File: config.mk
export PLATFORM = ihp-sg13g2
export DESIGN_NAME = serial_number_display
export DESIGN_NICKNAME = d
export VERILOG_FILES = /design/src/rtl/serial_number_display.sv
export SDC_FILE = /design/constraint.sdc
export NUM_CORES = 1
export LEC_CHECK = 0
export ABC_CLOCK_PERIOD_IN_PS = 1600
export BUFFER_PORTS_ARGS = -buffer_cell sg13g2_buf_4
export CAP_MARGIN = 20
export CORE_ASPECT_RATIO = 0.6
export CORE_MARGIN = 20
export CORE_UTILIZATION = 30
export CTS_BUF_LIST = sg13g2_buf_8
export DETAILED_ROUTE_END_ITERATION = 10
export GPL_TIMING_DRIVEN = 0
export PLACE_DENSITY = 0.56
export SYNTH_ARGS = -nofsm -noshare
export SYNTH_HDL_FRONTEND = slang
export SYNTH_SLANG_ARGS = --single-unit
File: constraint.sdc
create_clock -name clk -period 1.6 [get_ports clk]
set_input_delay 0.08 -clock clk [delete_from_list [all_inputs] [get_ports clk]]
set_output_delay 0.08 -clock clk [all_outputs]
set_load 0.02 [all_outputs]
File: src/rtl/serial_number_display.sv
// serial_number_display: latches the six-character ASCII serial from the
// generator, reveals it left to right on a multiplexed common-anode
// seven-segment display, then holds it (blinking while detonating).
module serial_number_display #(
  parameter int SCAN_DIV   = 50000,
  parameter int REVEAL_DIV = 25000000,
  parameter int BLINK_DIV  = 12500000
) (
  input  logic        clk,
  input  logic        rst,
  input  logic [2:0]  current_state,
  input  logic [47:0] serial_number,
  input  logic        serial_done,
  output logic [6:0]  seg_n,
  output logic        dp_n,
  output logic [5:0]  an_n,
  output logic        revealed
);

  localparam logic [2:0] GS_IDLE       = 3'd0;
  localparam logic [2:0] GS_DETONATING = 3'd3;

  localparam int SCAN_W  = $clog2(SCAN_DIV + 1);
  localparam int REV_W   = $clog2(REVEAL_DIV + 1);
  localparam int BLINK_W = $clog2(BLINK_DIV + 1);

  localparam logic [SCAN_W-1:0]  SCAN_LAST  = SCAN_W'(SCAN_DIV - 1);
  localparam logic [REV_W-1:0]   REV_LAST   = REV_W'(REVEAL_DIV - 1);
  localparam logic [BLINK_W-1:0] BLINK_LAST = BLINK_W'(BLINK_DIV - 1);

  typedef enum logic [1:0] {
    BLANK  = 2'd0,
    REVEAL = 2'd1,
    SHOW   = 2'd2
  } disp_state_t;

  disp_state_t        state, state_nxt;
  logic [2:0]         rev_cnt;
  logic [REV_W-1:0]   rev_div;
  logic [47:0]        shadow;
  logic [SCAN_W-1:0]  scan_cnt;
  logic [2:0]         slot;
  logic [BLINK_W-1:0] blink_cnt;
  logic               blink_phase;
  logic               is_idle, capture, rev_tick, slot_on, dp_on;
  logic [7:0]         cur_char;

  // Active-high {g,f,e,d,c,b,a} glyph for one ASCII code; unknown codes show '-'.
  function automatic logic [6:0] font(input logic [7:0] c);
    logic [6:0] f;
    case (c)
      "0": f = 7'h3F;  "1": f = 7'h06;  "2": f = 7'h5B;  "3": f = 7'h4F;
      "4": f = 7'h66;  "5": f = 7'h6D;  "6": f = 7'h7D;  "7": f = 7'h07;
      "8": f = 7'h7F;  "9": f = 7'h6F;
      "A": f = 7'h77;  "B": f = 7'h7C;  "C": f = 7'h39;  "D": f = 7'h5E;
      "E": f = 7'h79;  "F": f = 7'h71;  "G": f = 7'h3D;  "H": f = 7'h76;
      "I": f = 7'h30;  "J": f = 7'h1E;  "K": f = 7'h75;  "L": f = 7'h38;
      "M": f = 7'h37;  "N": f = 7'h54;
      "P": f = 7'h73;  "Q": f = 7'h67;  "R": f = 7'h50;  "S": f = 7'h6D;
      "T": f = 7'h78;  "U": f = 7'h3E;  "V": f = 7'h1C;  "W": f = 7'h2A;
      "X": f = 7'h49;  "Z": f = 7'h5B;
      default: f = 7'h40;
    endcase
    return f;
  endfunction

  assign is_idle  = (current_state == GS_IDLE);
  assign capture  = (state == BLANK) && serial_done && !is_idle;
  assign rev_tick = (state == REVEAL) && (rev_div == REV_LAST);

  // FSM state register.
  always_ff @(posedge clk or negedge rst) begin
    if (!rst) state <= BLANK;
    else      state <= state_nxt;
  end

  // FSM next state: IDLE forces BLANK ahead of any capture.
  always_comb begin
    state_nxt = state;
    if (is_idle) begin
      state_nxt = BLANK;
    end else begin
      case (state)
        BLANK:   if (serial_done) state_nxt = REVEAL;
        REVEAL:  if (rev_tick && (rev_cnt == 3'd6)) state_nxt = SHOW;
        SHOW:    state_nxt = SHOW;
        default: state_nxt = BLANK;
      endcase
    end
  end

  // Shadow capture, reveal divider and count of characters made visible.
  always_ff @(posedge clk or negedge rst) begin
    if (!rst) begin
      shadow  <= {6{8'h30}};
      rev_cnt <= 3'd0;
      rev_div <= '0;
    end else if (is_idle) begin
      rev_cnt <= 3'd0;
      rev_div <= '0;
    end else if (capture) begin
      shadow  <= serial_number;
      rev_cnt <= 3'd1;
      rev_div <= '0;
    end else if (state == REVEAL) begin
      if (rev_tick) begin
        rev_div <= '0;
        if (rev_cnt < 3'd6) rev_cnt <= rev_cnt + 3'd1;
      end else begin
        rev_div <= rev_div + 1'b1;
      end
    end
  end

  // Free-running digit scan, independent of game and display state.
  always_ff @(posedge clk or negedge rst) begin
    if (!rst) begin
      scan_cnt <= '0;
      slot     <= 3'd0;
    end else if (scan_cnt == SCAN_LAST) begin
      scan_cnt <= '0;
      slot     <= (slot == 3'd5) ? 3'd0 : slot + 3'd1;
    end else begin
      scan_cnt <= scan_cnt + 1'b1;
    end
  end

  // Blink phase runs only while detonating; any other state parks it at 0,
  // so every entry into DETONATING starts from a cleared counter.
  always_ff @(posedge clk or negedge rst) begin
    if (!rst) begin
      blink_cnt   <= '0;
      blink_phase <= 1'b0;
    end else if (current_state != GS_DETONATING) begin
      blink_cnt   <= '0;
      blink_phase <= 1'b0;
    end else if (blink_cnt == BLINK_LAST) begin
      blink_cnt   <= '0;
      blink_phase <= ~blink_phase;
    end else begin
      blink_cnt <= blink_cnt + 1'b1;
    end
  end

  // Character under the current scan slot (slot 0 is the leftmost byte).
  always_comb begin
    cur_char = shadow[47:40];
    case (slot)
      3'd1:    cur_char = shadow[39:32];
      3'd2:    cur_char = shadow[31:24];
      3'd3:    cur_char = shadow[23:16];
      3'd4:    cur_char = shadow[15:8];
      3'd5:    cur_char = shadow[7:0];
      default: cur_char = shadow[47:40];
    endcase
  end

  assign slot_on = !blink_phase &&
                   ((state == SHOW) || ((state == REVEAL) && (slot < rev_cnt)));
  assign dp_on   = slot_on && (state == SHOW) && (slot == 3'd5) && shadow[0];

  // Output stage: registered segment, anode and status drive.
  always_ff @(posedge clk or negedge rst) begin
    if (!rst) begin
      seg_n    <= 7'h7F;
      dp_n     <= 1'b1;
      an_n     <= 6'h3F;
      revealed <= 1'b0;
    end else begin
      seg_n    <= slot_on ? ~font(cur_char) : 7'h7F;
      an_n     <= slot_on ? ~(6'b000001 << slot) : 6'h3F;
      dp_n     <= ~dp_on;
      revealed <= (state == SHOW);
    end
  end

endmodule

==> impl_metrics.csv, run 1 <==
group,metric,value,unit
timing,tns,-0.4045,ns
timing,hold_viol,0,
yosys,avgSynthCellArea,17.79,sq um
final_layout,areaGrowthSynthToFinish,33.69,%
worst_setup_path,r2r_slack,-0.10,ns
final_layout,final_nets,1046,
yosys,synth-main-ff-cell,"dfrbpq_1",
detailed_routing,antenna_left,0,
hold_path,min_path_type,"in -> reg",
detailed_routing,num_vias,6057,
yosys,ys_seq_elements,137,
power,leakage,1645,nW
outcome,violations,"max-fanout violations, negative setup slack",
clock_network,clock_path_buffers,3,
hold_path,holdCritStartpoint,"current_state[0]",
timing,worstMarginPinSlew,0.4604,ns
power,power_density,707.9,nW/um^2
worst_setup_path,reg2reg_depth,11,
yosys,netlist_area,12880,sq um
placed_design,place_congestion,0.4735,
yosys,synth.top_cell.area_share,52.12,%
timing,clock_skew,0.01007,ns
outcome,outcome,"finished with violations",
power,ir_drop,14.40,mV
grt,metal4_usage,0,%
hold_path,worstHoldPathCells,3,
detailed_routing,viasPerCell,6.063,
floorplanning,row_count,41,
worst_setup_path,r2r-end,"seg_n[0]$_DFF_PN1_",
grt,antenna_found_initial,0,
placed_design,postPlaceCellArea,14240,sq um
detailed_routing,routedWlPerCell,28.16,um
floorplanning,num_tap_cells,0,
final_layout,final_common_cell,"dfrbpq_1",
yosys,synth.top_cells.by_area,"dfrbpq_1 (52%), mux2_1 (8.6%), nor2_1 (4.5%)",
placed_design,port_buffers,68,
timing,setup_viol,6,
floorplanning,fp.coreArea,41360,sq um
grt,grtUsagemetal3,11.47,%
power,p_clk_share,28.0,%
final_layout,diodes,0,
yosys,synth_warnings,1,
worst_setup_path,setup.worst_path.class,"reg -> reg",
timing,slew_headroom,81.64,%
detailed_routing,route.detailed.drc,0,
clock_network,clkSinkCount,137,
power,switching_share,23.25,%
timing,fmax,0.5880,GHz
timing,worst_slack,-0.1008,ns
power,p_int,9.351,mW
worst_setup_path,crit_path_end_kind,"register",
worst_setup_path,reg2reg_from,"slot[0]$_DFFE_PN0P_",
worst_setup_path,start_kind,"register",
power,switchingPower,2.833,mW
power,comb_power_share,23.8,%
timing,finalCritPeriodShare,106.3,%
floorplanning,initial_utilization,31.13,%
timing,fanout_violations,1,
yosys,synthCells,724,
clock_network,cts_inserted_buffers,49,
final_layout,most-common-layout-cells,"dfrbpq_1 (128), buf_1 (96), buf_4 (76)",
worst_setup_path,critPathRequiredTime,1.77,ns
floorplanning,fp.dieW,307.5,um
yosys,synth_cell_types,34,
detailed_routing,drtIter0Drc,267,
clock_network,root_buffer,"buf_8",
job,max_cap_violations,0,
worst_setup_path,arrival,1.87,ns
yosys,synth.net_count,778,
final_layout,post-route-util,41.62,%
placed_design,hpwl,20.08,mm
grt,top_usage_layer,"Metal2",
floorplanning,io_pins,69,
power,report.power.total,12.19,mW
floorplanning,die_area,61640,sq um
yosys,synth-seq-area-share,52.12,%
timing,drv_slew,0,
hold_path,hold_path_end,"rev_cnt[0]$_DFFE_PN0P_",
clock_network,clk_pin_slew,0.03,ns
clock_network,clkLatencyLatePin,0.31,ns
yosys,yosysTopAreaCell,"dfrbpq_1",
detailed_routing,drt-pass1-iter-count,4,
timing,min_period,1.701,ns
final_layout,stdcell_count,999,
clock_network,cts_tree,"built",
grt,grt_max_degree,17,
power,p_seq_share,48.2,%
final_layout,drive_gt1_share,20.62,%
detailed_routing,wl,28.13,mm
floorplanning,die-height,200.5,um
timing,rsz0062_at_grt,"yes",
grt,grt_pass1_vias,6519,
grt,grt_pass1_wl,43.73,mm
grt,grtUsagemetal2,12.95,%
clock_network,cts_max_level,5,
grt,grt.overflow.total,0,
final_layout,final_cell_area,17220,sq um
placed_design,dp.cells,844,
worst_setup_path,worstPathMaxFanout,8,
grt,track_usage,6.076,%
final_layout,fillCellCount,2474,
-- power groups by stage --
stage	clock [mW]	combinational, mW	sequential, mW
2_1_floorplan	0	1.64	5.81
3_3_place_gp	0	2.24	5.91
3_5_place_dp	0	2.35	5.91
4_1_cts	3.45	2.74	5.88
5_1_grt	3.61	3.13	5.94
6_report	3.41	2.90	5.88
-- metrics by stage --
| stage | hold WS (ns) | setup WS, ns |
|---|---|---|
| 6_report | 0.07577 | -0.1008 |
| 5_1_grt | 0.08239 | -0.1504 |
| 4_1_cts | 0.06977 | -0.04615 |
| 3_5_place_dp | 0.2390 | -0.5938 |
| 3_3_place_gp | 0.2353 | -0.2676 |
| 2_1_floorplan | 0.1613 | 0.1698 |
-- state kept, by name (all words and copies together) (netlist names) --
signal       count
revealed         1
slot             3
scan_cnt        16
shadow          48
state            2
seg_n            7
blink_cnt       24
rev_cnt          3
an_n             6
blink_phase      1
rev_div         25
dp_n             1
-- synthesized netlist by cell type, drive strengths merged (3+ instances only) --
library cell	count
xnor2	28
buf	50
nor2	81
and2	15
dfrbpq	137
mux4	4
a21o	9
and4	9
o21ai	58
inv	32
a221oi	13
nor2b	18
mux2	61
nand3b	3
and3	4
xor2	28
nand2	61
nand2b	12
nor4	10
a21oi	20
or2	3
nand3	27
a22oi	5
nor3	17
nand4	17
-- logic make-up after synthesis --
kind of cell              share of synthesized area (%)
muxes                                             9.779
AOI/OAI and AO/OA                                 8.270
buffers and inverters                             4.650
xor gates and xnor gates                          6.313
and+or+nand+nor                                   18.87
DFF                                               52.12
-- timing repair --
item / CTS / global route
setup buffers: 34 / 19
hold buffers: 49 / 0
hold endpoints to repair: 49 / 0
setup endpoints to repair: 21 / 22
pin swaps: 15 / 21
gates resized for setup: 70 / 30
-- area by class of cell --
cell class                      instances  area (sq um)  area share, %
Clock buffer                           49          1156          6.714
Multi-Input combinational cell        505          5646          32.80
Buffer                                 47         562.5          3.267
Inverter                               32         183.3          1.065
Timing Repair Buffer                  220          2890          16.79
Clock inverter                          9         48.99         0.2846
Sequential cell                       137          6728          39.08
-- routing by layer --
layer | vias up | wire [um]
Metal2 | 2784 | 13110
Metal5 | - | 42
Metal1 | 3139 | -
Metal4 | 7 | 528
Metal3 | 127 | 14450
-- worst max-delay path by stage --
stage,start,endpoint,slack (ns),cells past startpoint
2_1_floorplan,rev_div[3]$_DFFE_PN0P_,rev_div[24]$_DFFE_PN0P_,0.17,7
3_3_place_gp,slot[1]$_DFFE_PN0P_,seg_n[2]$_DFF_PN1_,-0.27,9
3_5_place_dp,slot[1]$_DFFE_PN0P_,seg_n[3]$_DFF_PN1_,-0.59,13
4_1_cts,slot[0]$_DFFE_PN0P_,seg_n[6]$_DFF_PN1_,-0.05,11
5_1_grt,slot[0]$_DFFE_PN0P_,seg_n[6]$_DFF_PN1_,-0.15,11
6_report,slot[0]$_DFFE_PN0P_,seg_n[0]$_DFF_PN1_,-0.10,11
-- worst max-delay path, stage by stage, from the launching register on --
cell	delay [ns]
dfrbpq_2	0.19
buf_8	0.09
buf_2	0.09
buf_4	0.14
mux2_1	0.17
mux4_1	0.24
buf_1	0.11
nor2_1	0.07
nand2_1	0.11
or2_1	0.16
or3_1	0.16
o21ai_1	0.04
Power figures use the tool's default switching activity.
==> run 2: changes to the inputs <==
- PLACE_DENSITY: 0.56 -> 0.52
==> run 2 against run 1 <==
Against the previous run:
- the flow still finishes with violations (max-fanout violations, negative setup slack)
- setup slack better by 0.0095 ns
- maximum frequency is 0.56% higher
- clock-buffer cell count stayed put
- cell count is 1.5% higher
- final area is 0.67% higher
- flip-flop and latch count stayed put
- combinational power is 2% higher
- largest power group unchanged
- sequential power hardly changed
- clock skew is 0.0048 ns lower
- via count is 1.1% lower
- wire length is 0.39% higher
- total power is 0.31% higher
==> impl_metrics.csv, run 2 (synthesized netlist as in run 1, its figures left out) <==
group,metric,value,unit
timing,fanout_violations,1,
worst_setup_path,worstPathMaxFanout,8,
power,comb_power_share,24.1,%
final_layout,final_common_cell,"dfrbpq_1",
grt,grt_max_degree,17,
final_layout,final_cell_area,17330,sq um
grt,grt_pass1_vias,6436,
grt,grt.overflow.total,0,
floorplanning,num_tap_cells,0,
worst_setup_path,reg2reg_depth,15,
grt,grtUsagemetal3,11.87,%
timing,rsz0062_at_grt,"yes",
final_layout,largest_reg_flops,48,
clock_network,cts_tree,"built",
detailed_routing,viasPerCell,5.905,
clock_network,clkSinkCount,137,
power,p_int,9.377,mW
timing,clock_skew,0.005270,ns
placed_design,dp.cells,843,
timing,worstMarginPinSlew,0.4215,ns
power,leakage,1633,nW
hold_path,worstHoldPathCells,3,
timing,fmax,0.5912,GHz
final_layout,areaGrowthSynthToFinish,34.59,%
placed_design,hpwl,20.24,mm
final_layout,diodes,0,
timing,drv_slew,0,
clock_network,cts_max_level,5,
power,switching_share,23.28,%
detailed_routing,drtIter0Drc,258,
timing,finalCritPeriodShare,105.7,%
grt,grt_pass1_wl,43.80,mm
timing,worst_slack,-0.09134,ns
worst_setup_path,setup.worst_path.class,"reg -> reg",
detailed_routing,wl,28.24,mm
grt,grtUsagemetal2,12.62,%
timing,tns,-0.3519,ns
job,max_cap_violations,0,
floorplanning,row_count,41,
worst_setup_path,arrival,1.87,ns
clock_network,clkLatencyLatePin,0.30,ns
clock_network,cts_inserted_buffers,49,
final_layout,stdcell_count,1014,
clock_network,clk_pin_slew,0.03,ns
detailed_routing,routedWlPerCell,27.85,um
worst_setup_path,critPathRequiredTime,1.77,ns
grt,metal4_usage,0.01419,%
floorplanning,initial_utilization,31.13,%
floorplanning,fp.dieW,307.5,um
power,power_density,705.3,nW/um^2
floorplanning,die_area,61640,sq um
outcome,outcome,"finished with violations",
grt,antenna_found_initial,0,
grt,top_usage_layer,"Metal2",
power,p_clk_share,27.8,%
clock_network,clock_path_buffers,3,
hold_path,min_path_type,"in -> reg",
detailed_routing,antenna_left,0,
floorplanning,io_pins,69,
final_layout,drive_gt1_share,20.22,%
placed_design,place_congestion,0.4759,
timing,slew_headroom,83.19,%
clock_network,root_buffer,"buf_8",
floorplanning,die-height,200.5,um
detailed_routing,num_vias,5988,
grt,track_usage,6.123,%
worst_setup_path,start_kind,"register",
power,switchingPower,2.845,mW
final_layout,reg_top3,"shadow x48, rev_div x25, blink_cnt x24",
final_layout,most-common-layout-cells,"dfrbpq_1 (130), buf_1 (115), buf_4 (74)",
timing,whs,0.06782,ns
power,ir_drop,8.042,mV
timing,setup_viol,5,
detailed_routing,route.detailed.drc,0,
power,p_seq_share,48.0,%
placed_design,port_buffers,68,
worst_setup_path,crit_path_end_kind,"register",
placed_design,postPlaceCellArea,14230,sq um
final_layout,final_nets,1061,
timing,hold_viol,0,
timing,min_period,1.691,ns
floorplanning,fp.coreArea,41360,sq um
final_layout,regMostFlops,"shadow",
detailed_routing,drt-pass1-iter-count,4,
outcome,violations,"max-fanout violations, negative setup slack",
run 2: critical path, cell delays in order, from the launching register on:
cell and delay (ns):
dfrbpq_2 0.20, buf_8 0.08, buf_16 0.08, buf_16 0.07, buf_16 0.07, nor2_2 0.10, buf_2 0.11, and2_1 0.08
a221oi_1 0.04, buf_2 0.14, buf_1 0.12, buf_8 0.10, a21oi_1 0.06, nor3_1 0.04, a221oi_1 0.10, a21o_1 0.15
run 2: metrics by stage:
stage / setup slack (ns) / util, % / total power [mW]
floorplan: 0.1698 / - / 7.454
CTS: -0.05840 / 41.45 / 12.12
detailed placement: -0.6637 / 34.41 / 8.225
global placement: -0.3315 / 33.52 / 8.147
global route: -0.1655 / 41.90 / 12.73
finish: -0.09134 / 41.90 / 12.22
run 2: timing repair:
item                                    in CTS  in global routing
setup buffers                               49                 22
hold buffers                                49                  0
pin swaps                                   18                 26
endpoints found under the hold margin       49                  0
endpoints found under the setup margin      20                 27
gates resized for setup                     88                 24
run 2: per-layer routing:
| layer | up-vias | wire [um] |
|---|---|---|
| Metal3 | 110 | 14780 |
| Metal1 | 3174 | - |
| Metal5 | - | 12 |
| Metal2 | 2702 | 12940 |
| Metal4 | 2 | 507 |
run 2: final timing paths:
path | from | endpoint | slack, ns
setup / recovery | slot[1]$_DFFE_PN0P_ | seg_n[3]$_DFF_PN1_ | -0.09
hold reg to reg | scan_cnt[0]$_DFF_PN0_ | scan_cnt[0]$_DFF_PN0_ | 0.27
hold / removal | current_state[0] | rev_cnt[0]$_DFFE_PN0P_ | 0.07
setup reg to reg | slot[1]$_DFFE_PN0P_ | seg_n[3]$_DFF_PN1_ | -0.09
min in group asynchronous | rst | rev_div[4]$_DFFE_PN0P_ | 0.43
max in group asynchronous | rst | rev_div[5]$_DFFE_PN0P_ | 0.64
run 2: cell type report:
type	count	area, sq um
Fill cell	2483	24030
Sequential cell	137	6724
Multi-Input combinational cell	505	5672
Timing Repair Buffer	237	2996
Clock buffer	49	1156
Buffer	45	547.9
Inverter	32	186.9
Clock inverter	9	48.99
run 2: power by group through the flow:
stage               clock (mW)  combinational, mW  sequential [mW]
global route              3.60               3.19             5.94
detailed placement           0               2.33             5.90
floorplan                    0               1.64             5.81
CTS                       3.44               2.81             5.87
global placement             0               2.24             5.91
finish                    3.40               2.95             5.87
==> run 3: changes to the inputs <==
- CAP_MARGIN: 20 -> not set
- CORE_UTILIZATION: 30 -> 57
- PLACE_DENSITY: 0.52 -> 0.85
==> run 3 against run 2 <==
Against the previous run:
- the flow still finishes with violations (max-fanout violations, negative setup slack)
- via count up 16%
- non-clock buffer count up 10
- die area down 41%
- first-iteration DRC count up 150%
- cell count up 0.99%
- flip-flop and latch count unchanged
- sequential power up 1%
- combinational power up 14%
- critical path type unchanged
- critical endpoint is now seg_n[6]$_DFF_PN1_
- highest routed layer unchanged
==> impl_metrics.csv, run 3 (synthesized netlist as in run 1, its figures left out) <==
group,metric,value,unit
floorplanning,row_count,30,
detailed_routing,route.detailed.drc,0,
power,p_seq_share,46.5,%
final_layout,stdcell_count,1024,
power,leakage,447.6,nW
worst_setup_path,start_kind,"register",
floorplanning,initial_utilization,58.70,%
detailed_routing,wl,32.76,mm
clock_network,clk_pin_slew,0.03,ns
detailed_routing,wl_metal2,16.12,mm
floorplanning,io_pins,69,
clock_network,cts_max_level,5,
detailed_routing,dr_wl_metal4,3.879,mm
timing,worstMarginPinSlew,0.4487,ns
worst_setup_path,critPathRequiredTime,1.74,ns
placed_design,port_buffers,68,
placed_design,hpwl,19.44,mm
timing,min_period,1.772,ns
detailed_routing,antenna_left,0,
clock_network,root_buffer,"buf_8",
timing,hold_viol,0,
timing,setup_viol,8,
power,comb_power_share,26.4,%
final_layout,largest_reg_flops,48,
worst_setup_path,cp_top_family,"simple AND/OR/NAND/NOR gates",
timing,fmax,0.5645,GHz
detailed_routing,drtIter0Drc,639,
power,power_density,725.3,nW/um^2
floorplanning,fp.dieW,234.0,um
worst_setup_path,arrival,1.92,ns
final_layout,regMostFlops,"shadow",
clock_network,clock_path_buffers,3,
grt,track_usage,10.35,%
final_layout,areaGrowthSynthToFinish,36.63,%
detailed_routing,viasPerCell,6.755,
timing,rsz0062_at_grt,"yes",
timing,slew_headroom,82.11,%
power,switchingPower,3.264,mW
clock_network,cts_inserted_buffers,49,
grt,grt_max_degree,17,
detailed_routing,drt-pass1-iter-count,5,
worst_setup_path,worstPathMaxFanout,4,
power,p_clk_share,27.0,%
final_layout,reg_top3,"shadow x48, rev_div x25, blink_cnt x24",
final_layout,diodes,0,
timing,finalCritPeriodShare,110.7,%
worst_setup_path,cp_cell_sequence,"buf_8 > buf_1 > mux2_1 > a221oi_1 > o21ai_1 > buf_2 > nor2_1 > nand3_1 > nand3_1 > a221oi_1",
worst_setup_path,cp_slowest_stage_delay,0.22,ns
power,switching_share,25.57,%
detailed_routing,routedWlPerCell,31.99,um
power,ir_drop,8.991,mV
final_layout,drive_gt1_share,21.97,%
hold_path,min_path_type,"in -> reg",
grt,antenna_found_initial,0,
floorplanning,num_tap_cells,0,
timing,clock_skew,0.01160,ns
floorplanning,fp.coreArea,21940,sq um
outcome,violations,"max-fanout violations, negative setup slack",
worst_setup_path,cp_num_buf_inv,3,
placed_design,place_congestion,0.5004,
worst_setup_path,cpMaxStageDelayCell,"mux2_1",
worst_setup_path,crit_path_end_kind,"register",
timing,drv_slew,0,
job,max_cap_violations,0,
timing,worst_slack,-0.1716,ns
clock_network,clkLatencyLatePin,0.31,ns
grt,grt_pass1_wl,44.36,mm
placed_design,dp.cells,842,
detailed_routing,wl_metal3,12.50,mm
outcome,outcome,"finished with violations",
clock_network,cts_tree,"built",
timing,fanout_violations,1,
worst_setup_path,r2r_slack,-0.17,ns
worst_setup_path,setup.worst_path.class,"reg -> reg",
timing,tns,-0.7996,ns
grt,grt_pass1_vias,6518,
final_layout,most-common-layout-cells,"dfrbpq_1 (130), buf_1 (116), buf_8 (74)",
clock_network,clkSinkCount,137,
detailed_routing,num_vias,6917,
final_layout,final_nets,1071,
power,p_int,9.498,mW
floorplanning,die-height,156.4,um
grt,grt.overflow.total,0,
floorplanning,die_area,36610,sq um
final_layout,final_common_cell,"dfrbpq_1",
[run 3: changes by cell type in the layout (fill, tap and decap cells not counted), sizes merged]
cell / delta
buf: +10
[run 3: final timing paths]
| check | from | end | cells after the start |
|---|---|---|---|
| setup / recovery | slot[1]$_DFFE_PN0P_ | seg_n[6]$_DFF_PN1_ | 10 |
| hold / removal | current_state[1] | blink_cnt[2]$_DFF_PN0_ | 4 |
| setup reg to reg | slot[1]$_DFFE_PN0P_ | seg_n[6]$_DFF_PN1_ | 10 |
| hold reg to reg | shadow[29]$_DFFE_PN1P_ | shadow[29]$_DFFE_PN1P_ | 2 |
| max in group asynchronous | rst | rev_div[2]$_DFFE_PN0P_ | 5 |
| min in group asynchronous | rst | blink_cnt[3]$_DFF_PN0_ | 3 |
[run 3: power groups by stage]
| stage | registers [mW] | clock network [mW] | logic, mW |
|---|---|---|---|
| after floorplan | 5.81 | 0 | 1.64 |
| after global placement | 5.89 | 0 | 2.10 |
| after CTS | 5.88 | 3.41 | 2.68 |
| after global routing | 5.98 | 3.61 | 3.52 |
| after detailed placement | 5.92 | 0 | 2.33 |
| final | 5.94 | 3.45 | 3.37 |
[run 3: layer usage]
layer / GRT usage, % / share of wire (%) / vias up
Metal5: 0 / 0.78 / -
Metal4: 1.107 / 12 / 36
Metal3: 15.42 / 38 / 544
Metal2: 26.38 / 49 / 3142
Metal1: - / - / 3195
[run 3: what timing repair did]
action,4_1_cts,5_1_grt
setup buffers,29,55
endpoints found under the hold margin,49,0
gates resized for setup,74,58
pin swaps,19,35
endpoints found under the setup margin,20,23
hold buffers,49,0
[run 3: tightest hold or removal path, delay by kind of cell]
family | cells | cell delay [ns]
buffers and inverters | 2 | 0.17
AND/OR/NAND/NOR | 2 | 0.09
[run 3: area by class of cell]
class,count,area (sq um)
flip-flops and latches,137,6724
clock inverters,9,48.99
fillers,750,4342
multi-input cells,505,5721
plain buffers,45,582.4
repair buffers,247,3173
clock buffers,49,1156
inverters,32,188.7
[run 3: stage by stage]
step	hold WS [ns]	utilization [%]	total power, mW	cell area, sq um	worst slack, ns
6_report	0.07079	80.21	12.76	17590	-0.1716
5_1_grt	0.06296	80.21	13.10	17590	-0.2433
4_1_cts	0.05776	76.87	11.98	16860	0.0008543
3_5_place_dp	0.2358	64.86	8.243	14230	-0.5006
3_3_place_gp	0.2367	63.20	7.987	13860	-0.04074
2_1_floorplan	0.1613	-	7.454	12880	0.1698
